===== src/rtl/decode_ctrl.sv =====
// decode_ctrl: walks one Kyber byte-array object out of a 64-bit source RAM,
// feeds the decode bit-unpacker through a 2-entry prefetch FIFO and tags its output words.
module decode_ctrl #(
    parameter int AW = 8
) (
    input  logic          i_clk,
    input  logic          i_rst,
    input  logic          i_start,
    input  logic [1:0]    i_mode,
    input  logic [2:0]    i_k,
    input  logic          i_du,
    input  logic          i_dv,
    input  logic [AW-1:0] i_base_addr,
    output logic          o_rd_en,
    output logic [AW-1:0] o_rd_addr,
    input  logic [63:0]   i_rd_data,
    output logic [3:0]    o_dec_l,
    output logic [63:0]   o_dec_ibytes,
    output logic          o_dec_ibytes_valid,
    input  logic          i_dec_ibytes_ready,
    input  logic [63:0]   i_dec_coeffs,
    input  logic          i_dec_coeffs_valid,
    input  logic          i_dec_done,
    output logic [63:0]   o_coeffs,
    output logic          o_coeffs_valid,
    output logic [2:0]    o_poly_idx,
    output logic [5:0]    o_word_idx,
    output logic          o_busy,
    output logic          o_done,
    output logic          o_err
);

    typedef enum logic [2:0] {
        S_IDLE,
        S_SETUP,
        S_FEED,
        S_DRAIN,
        S_DONE
    } state_t;

    // Bit width of polynomial idx within an object of the given mode.
    function automatic logic [3:0] poly_l(input logic [1:0] mode, input logic [2:0] k,
                                          input logic du, input logic dv,
                                          input logic [2:0] idx);
        logic [3:0] l;
        case (mode)
            2'd0:    l = 4'd12;
            2'd1:    l = (idx < k) ? (du ? 4'd11 : 4'd10) : (dv ? 4'd5 : 4'd4);
            default: l = 4'd1;
        endcase
        return l;
    endfunction

    state_t        state_reg, state_next;
    logic [1:0]    mode_reg, mode_next;
    logic [2:0]    k_reg, k_next;
    logic          du_reg, du_next;
    logic          dv_reg, dv_next;
    logic [AW-1:0] addr_reg, addr_next;
    logic [2:0]    poly_reg, poly_next;
    logic [3:0]    l_reg, l_next;
    logic [5:0]    issued_reg, issued_next;
    logic [5:0]    xfer_reg, xfer_next;
    logic          err_reg, err_next;
    logic          done_reg;

    logic [63:0]   fifo_mem [2];
    logic          wr_ptr_reg;
    logic          rd_ptr_reg;
    logic [1:0]    count_reg, count_next;
    logic          rd_pend_reg;

    logic          cv_reg;
    logic [2:0]    poly_out_reg;
    logic [5:0]    word_reg;

    logic [2:0]    n_polys;
    logic [5:0]    words;
    logic          head_valid;
    logic [63:0]   head;
    logic          pop;
    logic          push;
    logic [2:0]    occ;
    logic          rd_en;
    logic          legal_start;

    always_comb begin
        case (mode_reg)
            2'd0:    n_polys = k_reg;
            2'd1:    n_polys = k_reg + 3'd1;
            default: n_polys = 3'd1;
        endcase
    end

    assign words       = {l_reg, 2'b00};
    assign legal_start = (i_mode != 2'd3) && (i_k >= 3'd2) && (i_k <= 3'd4);

    // The word returning from the RAM this cycle is presented directly when the
    // FIFO is empty, so the first valid appears one cycle after the first read.
    assign head_valid = (count_reg != 2'd0) || rd_pend_reg;
    assign head       = (count_reg != 2'd0) ? fifo_mem[rd_ptr_reg] :
                        (rd_pend_reg ? i_rd_data : 64'd0);
    assign pop        = head_valid && i_dec_ibytes_ready && (state_reg == S_FEED);
    assign push       = rd_pend_reg && !(pop && (count_reg == 2'd0));

    // Occupancy after this cycle's pop, counting the read still in flight.
    assign occ   = {1'b0, count_reg} + {2'b00, rd_pend_reg} - {2'b00, pop};
    assign rd_en = ((state_reg == S_SETUP) || (state_reg == S_FEED)) &&
                   (occ < 3'd2) && (issued_reg < words);
    assign count_next = count_reg + {1'b0, rd_pend_reg} - {1'b0, pop};

    always_comb begin
        state_next  = state_reg;
        mode_next   = mode_reg;
        k_next      = k_reg;
        du_next     = du_reg;
        dv_next     = dv_reg;
        addr_next   = addr_reg;
        poly_next   = poly_reg;
        l_next      = l_reg;
        issued_next = issued_reg;
        xfer_next   = xfer_reg;
        err_next    = err_reg;

        if (rd_en) begin
            addr_next   = addr_reg + AW'(1);
            issued_next = issued_reg + 6'd1;
        end
        if (pop) begin
            xfer_next = xfer_reg + 6'd1;
        end

        case (state_reg)
            S_IDLE: begin
                if (i_start) begin
                    mode_next = i_mode;
                    k_next    = i_k;
                    du_next   = i_du;
                    dv_next   = i_dv;
                    err_next  = !legal_start;
                    if (legal_start) begin
                        addr_next   = i_base_addr;
                        poly_next   = 3'd0;
                        l_next      = poly_l(i_mode, i_k, i_du, i_dv, 3'd0);
                        issued_next = 6'd0;
                        xfer_next   = 6'd0;
                        state_next  = S_SETUP;
                    end else begin
                        state_next = S_DONE;
                    end
                end
            end
            S_SETUP: state_next = S_FEED;
            S_FEED: begin
                if (pop && (xfer_reg == words - 6'd1)) begin
                    state_next = S_DRAIN;
                end
            end
            S_DRAIN: begin
                if (i_dec_done) begin
                    if ((poly_reg + 3'd1) < n_polys) begin
                        poly_next   = poly_reg + 3'd1;
                        l_next      = poly_l(mode_reg, k_reg, du_reg, dv_reg, poly_reg + 3'd1);
                        issued_next = 6'd0;
                        xfer_next   = 6'd0;
                        state_next  = S_SETUP;
                    end else begin
                        state_next = S_DONE;
                    end
                end
            end
            S_DONE:  state_next = S_IDLE;
            default: state_next = S_IDLE;
        endcase
    end

    always_ff @(posedge i_clk or posedge i_rst) begin
        if (i_rst) begin
            state_reg    <= S_IDLE;
            mode_reg     <= 2'd0;
            k_reg        <= 3'd0;
            du_reg       <= 1'b0;
            dv_reg       <= 1'b0;
            addr_reg     <= '0;
            poly_reg     <= 3'd0;
            l_reg        <= 4'd0;
            issued_reg   <= 6'd0;
            xfer_reg     <= 6'd0;
            err_reg      <= 1'b0;
            done_reg     <= 1'b0;
            wr_ptr_reg   <= 1'b0;
            rd_ptr_reg   <= 1'b0;
            count_reg    <= 2'd0;
            rd_pend_reg  <= 1'b0;
            cv_reg       <= 1'b0;
            poly_out_reg <= 3'd0;
            word_reg     <= 6'd0;
        end else begin
            state_reg    <= state_next;
            mode_reg     <= mode_next;
            k_reg        <= k_next;
            du_reg       <= du_next;
            dv_reg       <= dv_next;
            addr_reg     <= addr_next;
            poly_reg     <= poly_next;
            l_reg        <= l_next;
            issued_reg   <= issued_next;
            xfer_reg     <= xfer_next;
            err_reg      <= err_next;
            done_reg     <= (state_reg == S_DONE);
            count_reg    <= count_next;
            rd_pend_reg  <= rd_en;
            if (push) begin
                wr_ptr_reg <= ~wr_ptr_reg;
            end
            if (pop && (count_reg != 2'd0)) begin
                rd_ptr_reg <= ~rd_ptr_reg;
            end
            // decode registers its coefficient data one cycle behind its valid
            cv_reg       <= i_dec_coeffs_valid;
            poly_out_reg <= poly_reg;
            if (state_reg == S_SETUP) begin
                word_reg <= 6'd0;
            end else if (cv_reg) begin
                word_reg <= word_reg + 6'd1;
            end
        end
    end

    always_ff @(posedge i_clk) begin
        if (push) begin
            fifo_mem[wr_ptr_reg] <= i_rd_data;
        end
    end

    assign o_rd_en            = rd_en;
    assign o_rd_addr          = addr_reg;
    assign o_dec_l            = l_reg;
    assign o_dec_ibytes       = head;
    assign o_dec_ibytes_valid = head_valid;
    assign o_coeffs           = cv_reg ? i_dec_coeffs : 64'd0;
    assign o_coeffs_valid     = cv_reg;
    assign o_poly_idx         = poly_out_reg;
    assign o_word_idx         = word_reg;
    assign o_busy             = (state_reg != S_IDLE);
    assign o_done             = done_reg;
    assign o_err              = err_reg;

endmodule


===== config.mk =====
export PLATFORM = ihp-sg13g2
export DESIGN_NAME = decode_ctrl
export DESIGN_NICKNAME = d
export VERILOG_FILES = /design/src/rtl/decode_ctrl.sv
export SDC_FILE = /design/constraint.sdc
export NUM_CORES = 1
export LEC_CHECK = 0
export ABC_AREA = 1
export BUFFER_PORTS_ARGS = -buffer_cell sg13g2_buf_2
export CORE_UTILIZATION = 48
export CTS_CLUSTER_DIAMETER = 100
export DETAILED_ROUTE_END_ITERATION = 8
export HOLD_SLACK_MARGIN = 0.05
export MAX_ROUTING_LAYER = Metal4
export PLACE_DENSITY = 0.9
export SKIP_LAST_GASP = 1
export SYNTH_ARGS = -nofsm -noshare
export SYNTH_HDL_FRONTEND = slang
export SYNTH_SLANG_ARGS = --single-unit

===== constraint.sdc =====
create_clock -name i_clk -period 1.65 [get_ports i_clk]
set_input_delay 0.495 -clock i_clk [delete_from_list [all_inputs] [get_ports i_clk]]
set_output_delay 0.495 -clock i_clk [all_outputs]
set_load 0.02 [all_outputs]

==> metrics, run 1 <==
start of the worst register-to-register path state_reg[1]; area of the multi-input gates roughly 7000 um^2; RSZ-0062 raised after global routing true; share of layout cells above drive strength 1 26.3%; core area around 35,000 um^2; max reg flops approximately 130; All-Layer GR Usage between 10% and 20%; vias per inst around 5.5; vias post-DR roughly 10,000; Post-route DRC 0; setup ws final -296 ps; fin nets about 2,000; # rows slightly below 50; Die Y 225 um; Hold Violations, Final 0; P&R area growth vs syn 39.6%; initial antenna violation count 0; die area roughly 50,000 um^2; violated checks max-fanout violations, negative setup slack; Routed Antenna Nets 0; synth warn 1; Crit. End Element output pin; CP startpoint kind flop; FMAX about 0.5 GHz; DRT iter0 DRCs 702; Hold Startpoint poly_reg[2]; DR WL/cell ~25 um; vias in the first global route between 9,000 and 10,000; storage element area just under 9000 um^2; TritonCTS clock tree built; post-DP HPWL between 30,000 and 40,000 um; Hold Crit Class reg -> reg; Synth Instances 1,229; count of final setup violators 74; crit-path cells inv_2 -> nor3_2 -> buf_2 -> nand4_1 -> nand2_2 -> nand3_1 -> nand3_1 -> nand3_1 -> buf_4 -> inv_4 -> buf_8; GP Congestion approximately 0.74; Tcrit/Tclk final 118%; max-fanout violation count 1; Worst slew margin a little under 90%; Max Root-Sink Buffers 3; Avg Synthesized Cell Area 14.1 um^2; leakage power a little under 900 nW; Reg-to-Reg End o_rd_addr[4]; pin count of the biggest net entering global routing 17; pre-CTS setup slack -265 ps; Reg2Reg Depth 17; skew final between 15 and 20 ps; WL Metal2 between 20,000 and 30,000 um; worst path bufs/invs 5; crit-path most repeated cell nand3_1; Overall Power approximately 21 mW; min cycle time layout just under 2000 ps; Unique masters post-synth 30; Setup CP Type reg -> out; global-route wire length before repair ~70,000 um; # clock sinks 182; post-synthesis sequential area ratio between 50% and 60%; clk slew on worst S/H paths approximately 30 ps; fill count 1,605; io pins about 300; Hold Path Sink o_poly_idx[2]; peak supply drop approximately 21 mV; Worst-Margin Slew between 200 and 300 ps; Final Max Slew Viols 0; Seq cells post-synth between 150 and 200; # Max-Cap Violations 0; tap cells 0; fin util between 60% and 70%; Crit path max-delay family simple AND/OR/NAND/NOR gates; Antenna Cells 0; final wirelength 45,800 um; Metal4 routed WL approximately 2100 um; Remaining Overflow, GRT 0; worst hold stages 0; mapped cell area 17,300 um^2; Biggest register fifo_mem; delay of the slowest critical-path stage about 190 ps; CTS Buf Count about 50; flop-to-flop setup slack -250 ps; Critical Path RT around 1200 ps; chip width 225 um; Skew-Pair Late Insertion Delay approximately 380 ps; Setup TNS Final -8500 ps; Root Buffer buf_8; drt first pass iters 5; WP data arrival about 1500 ps; power per cell area around 890 nW/um^2; status finished with violations; WL Metal3 approximately 17,000 um; H-tree depth 5; Initial Util between 40 and 50%; Port Buffers just over 300; CP max FO 3; highest-delay cell along the critical path dfrbpq_2
## metrics by stage
stage / instance area (um^2) / cells / hold WS, ps
after floorplan: 18300 / 1356 / 191
after global placement: 21800 / 1741 / 201
after detailed placement: 21800 / 1743 / 204
after CTS: 24100 / 1840 / 193
after global routing: 24200 / 1837 / 204
final: 24200 / 1837 / 208
## cells in the mapped netlist
library cell  number  area [um^2]
xor2_1             2         29.0
nand2_2            6         65.3
a21o_1             4         50.8
nand2_1          234         1700
nor2_1            43          312
xnor2_1           13          189
nand2b_1         128         1160
o21ai_1          217         1970
a22oi_1            5         54.2
nor3_1            21          191
nor2b_1            2         18.1
buf_4              1         14.5
tiehi              1         7.26
nor4_1             1         10.9
nand4_1            3         32.7
inv_1            182          991
mux2_1             3         54.4
buf_2              1         9.07
nor2_2             1         10.9
inv_2              4         29.0
a21oi_1           14          127
nand3_1           78          708
and2_1             3         27.2
buf_1             70          508
nor3_2             4         65.3
nand3b_1           1         12.7
dfrbpq_1         182         8920
and3_1             1         12.7
a221oi_1           3         43.5
buf_8              1         23.6
## final cells by class
class,count,share of cell area (%)
Multi-Input combinational cell,787,28.6
Clock inverter,10,0.225
Timing Repair Buffer,495,19.9
Inverter,186,4.31
Tie cell,128,3.84
Sequential cell,182,36.9
Clock buffer,49,6.22
## metal layers
layer / track usage (%) / vias to the layer above / part of all wire (%)
Metal1: - / 5110 / -
Metal2: 32.2 / 4679 / 58
Metal3: 15.8 / 370 / 37
Metal4: 0.570 / 0 / 4.5
Metal5: - / - / 0
## worst max path at each step
stage | startpoint | end | slack (ps) | cells after the start
global placement | i_dec_ibytes_ready | o_rd_addr[7] | -170 | 14
floorplan | i_dec_ibytes_ready | o_rd_addr[7] | -20 | 12
global route | state_reg[1] | o_rd_en | -380 | 11
finish | state_reg[1] | o_rd_en | -300 | 11
detailed placement | i_dec_ibytes_ready | o_rd_addr[5] | -270 | 13
CTS | state_reg[1] | o_rd_en | -330 | 10
## where the power goes
| group | internal [mW] | switching, mW |
|---|---|---|
| clock | 2.90 | 1.42 |
| combinational | 3.48 | 4.53 |
| sequential | 8.49 | 0.666 |
## cells in the final DEF, fill, tap and decap left out, types with 11 or more instances in the layout
master,n
buf_2,345
a21oi_1,12
o21ai_1,217
buf_16,18
nand3_1,78
buf_1,106
inv_1,183
nand2_2,15
nor3_1,16
tiehi,128
dfrbpq_1,177
nor2_1,42
buf_4,18
nand2_1,225
inv_2,11
xnor2_1,13
buf_8,57
nand2b_1,128
## timing repair
item	CTS	global route
hold buffers	0	0
setup buffers	40	13
cloned	0	0
endpoints found under the setup margin	111	175
resized for setup	75	40
pin swaps	11	17
## logic make-up (layout without fill, tap and decap cells)
family                 Yosys count  after routing  synth area share, %
AO/OA/AOI/OAI                  243            243                 12.9
XOR/XNOR                        15             15                 1.26
buffers and inverters          259            740                 9.08
flip-flops                     182            182                 51.4
multiplexers                     3              3                0.314
other                            1            128               0.0419
AND/OR/NAND/NOR                526            526                 24.9
(Power assumes the default switching activity.)
==> run 2: changes to the inputs <==
==> constraint.sdc (replaced) <==
create_clock -name i_clk -period 1.65 [get_ports i_clk]
set_input_delay 0.495 -clock i_clk [delete_from_list [all_inputs] [get_ports i_clk]]
set_output_delay 0.495 -clock i_clk [all_outputs]
set_load 0.1 [all_outputs]
==> run 2 against run 1 <==
The flow still finishes with violations (max-fanout violations, negative setup slack). Wire length is 18% higher. Clock power about the same. Global-route usage increased by 1.8 points. Flip-flop and latch count unchanged. Final cell count rose by 2.0%. Non-clock buffer count grew 36. Fmax decreased by 9.4%. Clock-buffer cell count is 1 higher. Utilization increased by 11 points.
==> metrics, run 2 (synthesis gave the netlist of run 1 again) <==
power per cell area 1130 nW/um^2 (+28%); Worst slew margin 86.1% (-2.4 points); Final Max Slew Viols 0 (unchanged); Max Root-Sink Buffers 3 (unchanged); Routed Antenna Nets 0 (unchanged); fin nets 2,014 (+1.8%); final wirelength 53,900 um (+18%); chip width 225 um (unchanged); CTS Buf Count 49 (unchanged); FMAX 0.466 GHz (-9.4%); share of layout cells above drive strength 1 28.6% (+2.3 points); P&R area growth vs syn 61.4%; worst hold slack 208 ps (+0.0160 ps); Biggest register fifo_mem; Remaining Overflow, GRT 0 (unchanged); Port Buffers 303 (unchanged); Initial Util 49.4% (unchanged); # clock sinks 182 (unchanged); max reg flops 128 (unchanged); RSZ-0062 raised after global routing true; Skew-Pair Late Insertion Delay 380 ps (about the same); All-Layer GR Usage 18.0% (+1.8 points); Crit. End Element output pin; core area 35,100 um^2 (unchanged); TritonCTS clock tree built; min cycle time layout 2150 ps (+202 ps); WP data arrival 1650 ps (+200 ps); DR WL/cell 28.8 um (+15%); clk slew on worst S/H paths 30 ps (about the same); Setup TNS Final -17,940 ps (-9440 ps); pin count of the biggest net entering global routing 17 (unchanged); drt first pass iters 5 (unchanged); vias per inst 5.95 (+7.7%); H-tree depth 5 (unchanged); # rows 49 (unchanged); io pins 304 (unchanged); max-fanout violation count 1 (unchanged); Tcrit/Tclk final 130% (+12 points); Worst-Margin Slew 348 ps (+60.3 ps); Antenna Cells 0 (unchanged); Overall Power 31.7 mW (+47%); # Max-Cap Violations 0 (unchanged); GP Congestion 0.691 (-6.1%); violated checks max-fanout violations, negative setup slack; Hold Crit Class reg -> reg; DRT iter0 DRCs 1,045 (+49%); Setup CP Type reg -> out; Hold Violations, Final 0 (unchanged); Critical Path RT 1150 ps (about the same); peak supply drop 28.0 mV (+33%); initial antenna violation count 0 (unchanged); die area 50,700 um^2 (unchanged); vias post-DR 11,158 (+9.8%); post-DP HPWL 36,200 um (+4.8%); vias in the first global route 10,469 (+4.8%); commonest non-fill, non-tap cells in the layout buf_2, o21ai_1, nand2_1; commonest non-fill, non-tap cell in the layout buf_2; skew final 7.80 ps (-9.56 ps); Die Y 225 um (unchanged); leakage power 799 nW (-9.0%); tap cells 0 (unchanged); count of final setup violators 83 (+12%); status finished with violations; CP startpoint kind flop; Hold-fix buffers, CTS 0 (unchanged); CP max FO 3 (unchanged); setup ws final -498 ps (-202 ps); global-route wire length before repair 76,600 um (+9.5%); Root Buffer buf_8; Post-route DRC 0 (unchanged)
[run 2: path summary, 6_finish.rpt]
check,startpoint,to,slack (ps),cells after the start
max in group asynchronous,i_rst,o_word_idx[0],790,4
min,poly_reg[2],o_poly_idx[2],210,0
min reg2reg,poly_reg[2],o_poly_idx[2],210,0
max reg2reg,state_reg[1],count_reg[0],-470,23
min in group asynchronous,i_rst,o_rd_addr[1],480,2
max,state_reg[1],o_rd_en,-500,13
[run 2: metal layers]
metal,track usage [%],wire (um)
Metal4,0.984,4340
Metal5,-,0
Metal3,16.7,18900
Metal2,36.6,30600
[run 2: repair_timing]
item / in CTS / in global routing
resized for setup: 126 / 123
pin swaps: 42 / 35
setup buffers: 123 / 35
setup endpoints to repair: 109 / 234
[run 2: layout make-up]
cell class	count	area, um^2
clock buffers	50	1510
multi-input cells	787	6980
clock inverters	10	54.4
tie cells	128	929
flip-flops and latches	182	8930
fillers	1168	7130
repair buffers	531	8520
inverters	186	1050
[run 2: per-stage QoR]
| stage | util [%] | setup WS, ps | instance area (um^2) | std cells |
|---|---|---|---|---|
| after floorplan | - | -152 | 18400 | 1356 |
| after CTS | 77.3 | -342 | 27100 | 1869 |
| after detailed placement | 69.3 | -283 | 24300 | 1741 |
| after global routing | 79.7 | -617 | 28000 | 1874 |
| final | 79.7 | -498 | 28000 | 1874 |
| after global placement | 69.3 | -192 | 24300 | 1741 |
[run 2: critical path: stages (launching register included)]
cell	delay (ps)
dfrbpq_2	190
inv_2	30
nor3_2	150
buf_1	120
nand2_2	60
nand2_2	40
nand2_2	80
nand3_1	70
buf_1	80
and2_1	90
nand3_1	110
buf_2	130
inv_4	40
buf_16	90
[run 2: report_power, final]
| group | internal, mW | switching [mW] |
|---|---|---|
| logic | 7.94 | 10.2 |
| clock network | 2.90 | 1.44 |
| registers | 8.50 | 0.723 |
==> run 3: changes to the inputs <==
--- a/config.mk
+++ b/config.mk
@@ -7,12 +7,12 @@
 export LEC_CHECK = 0
 export ABC_AREA = 1
 export BUFFER_PORTS_ARGS = -buffer_cell sg13g2_buf_2
-export CORE_UTILIZATION = 48
+export CORE_UTILIZATION = 30
 export CTS_CLUSTER_DIAMETER = 100
 export DETAILED_ROUTE_END_ITERATION = 8
 export HOLD_SLACK_MARGIN = 0.05
 export MAX_ROUTING_LAYER = Metal4
-export PLACE_DENSITY = 0.9
+export PLACE_DENSITY = 0.65
 export SKIP_LAST_GASP = 1
 export SYNTH_ARGS = -nofsm -noshare
 export SYNTH_HDL_FRONTEND = slang
==> run 3 against run 2 <==
Design area increased by 0.93%. Global-route usage decreased by 7.7 points. The flow still finishes with violations (max-fanout violations, negative setup slack). Setup slack improved by 110 ps. Clock power about the same. Flip-flop and latch count unchanged.
==> metrics, run 3 (synthesis gave the netlist of run 1 again) <==
status finished with violations; violated checks max-fanout violations, negative setup slack; Tcrit/Tclk final 124% (-6.6 points); Skew-Pair Late Insertion Delay 370 ps (about the same); commonest non-fill, non-tap cell in the layout buf_2; Max Root-Sink Buffers 3 (unchanged); max-fanout violation count 1 (unchanged); peak supply drop 13.9 mV (-50%); Remaining Overflow, GRT 0 (unchanged); Worst-Margin Slew 280 ps (-68.1 ps); die area 75,900 um^2 (+50%); sequential share of power 29.1% (about the same); GP Congestion 0.746 (+7.9%); vias in the first global route 9,889 (-5.5%); drt first pass iters 4 (-1); Post-route DRC 0 (unchanged); tap cells 0 (unchanged); max reg flops 128 (unchanged); skew final 5.65 ps (-2.15 ps); Final Max Slew Viols 0 (unchanged); power per cell area 1110 nW/um^2 (-2.3%); core area 57,200 um^2 (+63%); CP max FO 3 (unchanged); worst hold slack 213 ps (+5.25 ps); setup ws final -390 ps (+108 ps); leakage power 2090 nW (+160%); Biggest register fifo_mem; post-route cell area 28,200 um^2 (+0.93%); placed cell count 1,784 (+2.5%); # Max-Cap Violations 0 (unchanged); internal power 19.5 mW (+0.71%); RSZ-0062 raised after global routing true; global-route wire length before repair 66,900 um (-13%); Net Sw Frac 37.6% (-1.3 points); All-Layer GR Usage 10.3% (-7.7 points); min cycle time layout 2040 ps (-108 ps); Crit. End Element output pin; count of final setup violators 78 (-6.0%); TritonCTS clock tree built; worst path bufs/invs 5 (-1); DR WL/cell 23.9 um (-17%); # rows 63 (+29%); H-tree depth 5 (unchanged); Post-Layout Cell Count 1,888 (+0.75%); clk slew on worst S/H paths 30 ps (about the same); crit-path cells inv_2 -> nor3_2 -> nand4_1 -> nand2_2 -> nand3_1 -> buf_1 -> and2_1 -> nand3_1 -> buf_8 -> inv_8 -> buf_16; Initial Util 30.3% (-19 points); Hold Violations, Final 0 (unchanged); Root Buffer buf_8; commonest non-fill, non-tap cells in the layout buf_2, nand2_1, o21ai_1; combinational share of power 56.9% (-0.3 points); Worst slew margin 88.9% (+2.7 points); delay of the slowest critical-path stage 190 ps (about the same); Die Y 275 um (+22%); P&R area growth vs syn 62.9%; post-DP HPWL 34,000 um (-6.0%); Port Buffers 303 (unchanged); vias per inst 5.14 (-14%); DRT iter0 DRCs 448 (-57%); final wirelength 45,000 um (-16%); pin count of the biggest net entering global routing 17 (unchanged); io pins 304 (unchanged); Hold Crit Class reg -> reg; Clock power frac 14.0% (+0.3 points); Area after DPL 24,900 um^2 (+2.2%); Crit path max-delay family simple AND/OR/NAND/NOR gates; Critical Path RT 1150 ps (about the same); fin nets 2,028 (+0.70%); CTS Buf Count 49 (unchanged); FMAX 0.490 GHz (+5.3%); highest-delay cell along the critical path nand4_1; vias post-DR 9,706 (-13%); Routed Antenna Nets 0 (unchanged); # clock sinks 182 (unchanged); Antenna Cells 0 (unchanged); Switch Pwr 11.8 mW (-4.6%); crit-path most repeated cell nand3_1; WP data arrival 1550 ps (-100 ps); chip width 275 um (+22%); CP startpoint kind flop; Setup CP Type reg -> out; share of layout cells above drive strength 1 28.5% (-0.11 points); initial antenna violation count 0 (unchanged)
run 3: cell types whose count changed in the layout (fill, tap and decap cells not counted), moves of 3 or more:
cell / previous run / this run
nand2_1: 215 / 225
buf_2: 251 / 264
nand2_2: 25 / 15
buf_16: 91 / 98
nor3_2: 11 / 8
inv_1: 179 / 175
inv_2: 15 / 20
buf_8: 109 / 105
nor3_1: 14 / 17
run 3: path summary, 6_finish.rpt:
check	startpoint	end	slack (ps)	cells after the start
max	state_reg[1]	o_rd_en	-390	11
min in group asynchronous	i_rst	o_rd_addr[7]	470	2
max reg2reg	state_reg[1]	o_rd_addr[5]	-380	17
max in group asynchronous	i_rst	o_done	800	4
min	poly_reg[2]	o_poly_idx[2]	210	0
min reg2reg	poly_reg[2]	o_poly_idx[2]	210	0
run 3: repair_timing:
| action | in CTS | in global routing |
|---|---|---|
| hold buffers | 0 | 0 |
| setup endpoints to repair | 110 | 130 |
| setup buffers | 39 | 18 |
| resized for setup | 126 | 81 |
| pin swaps | 18 | 28 |
run 3: worst reg2reg max path, delay by kind of cell, from the launching register on:
family	cells	stage delay, ps
simple gates	9	1040
buf+inv	6	490
flops	1	180
xor+xnor	1	120
compound gates	1	70
run 3: routing by layer:
| layer | vias to the layer above | global-route usage, % | routed length, um |
|---|---|---|---|
| Metal1 | 5202 | - | - |
| Metal5 | - | - | 0 |
| Metal4 | 0 | 0 | 724 |
| Metal2 | 4359 | 19.2 | 26000 |
| Metal3 | 145 | 11.3 | 18300 |
run 3: layout make-up:
cell class	instances	area [um^2]
Clock inverter	10	54.4
Sequential cell	182	8930
Fill cell	3265	28900
Timing Repair Buffer	545	8850
Multi-Input combinational cell	787	6910
Tie cell	128	929
Clock buffer	50	1510
Inverter	186	1060
run 3: per-stage QoR:
step / TNS, ps / worst slack [ps] / total power [mW] / utilization, %
after floorplan: -9920 / -152 / 18.0 / -
after global placement: -2210 / -281 / 25.9 / 43.5
after detailed placement: -2940 / -287 / 26.1 / 43.5
after CTS: -20600 / -365 / 31.2 / 48.5
after global routing: -27950 / -553 / 32.5 / 49.4
final: -17180 / -390 / 31.3 / 49.4
run 3: power groups by stage:
stage          clock (mW)  combinational (mW)  sequential (mW)
6_report             4.37                17.8             9.11
5_1_grt              4.65                18.6             9.25
4_1_cts              4.45                17.6             9.10
3_5_place_dp            0                16.9             9.15
3_3_place_gp            0                16.8             9.11
2_1_floorplan           0                8.33             9.67
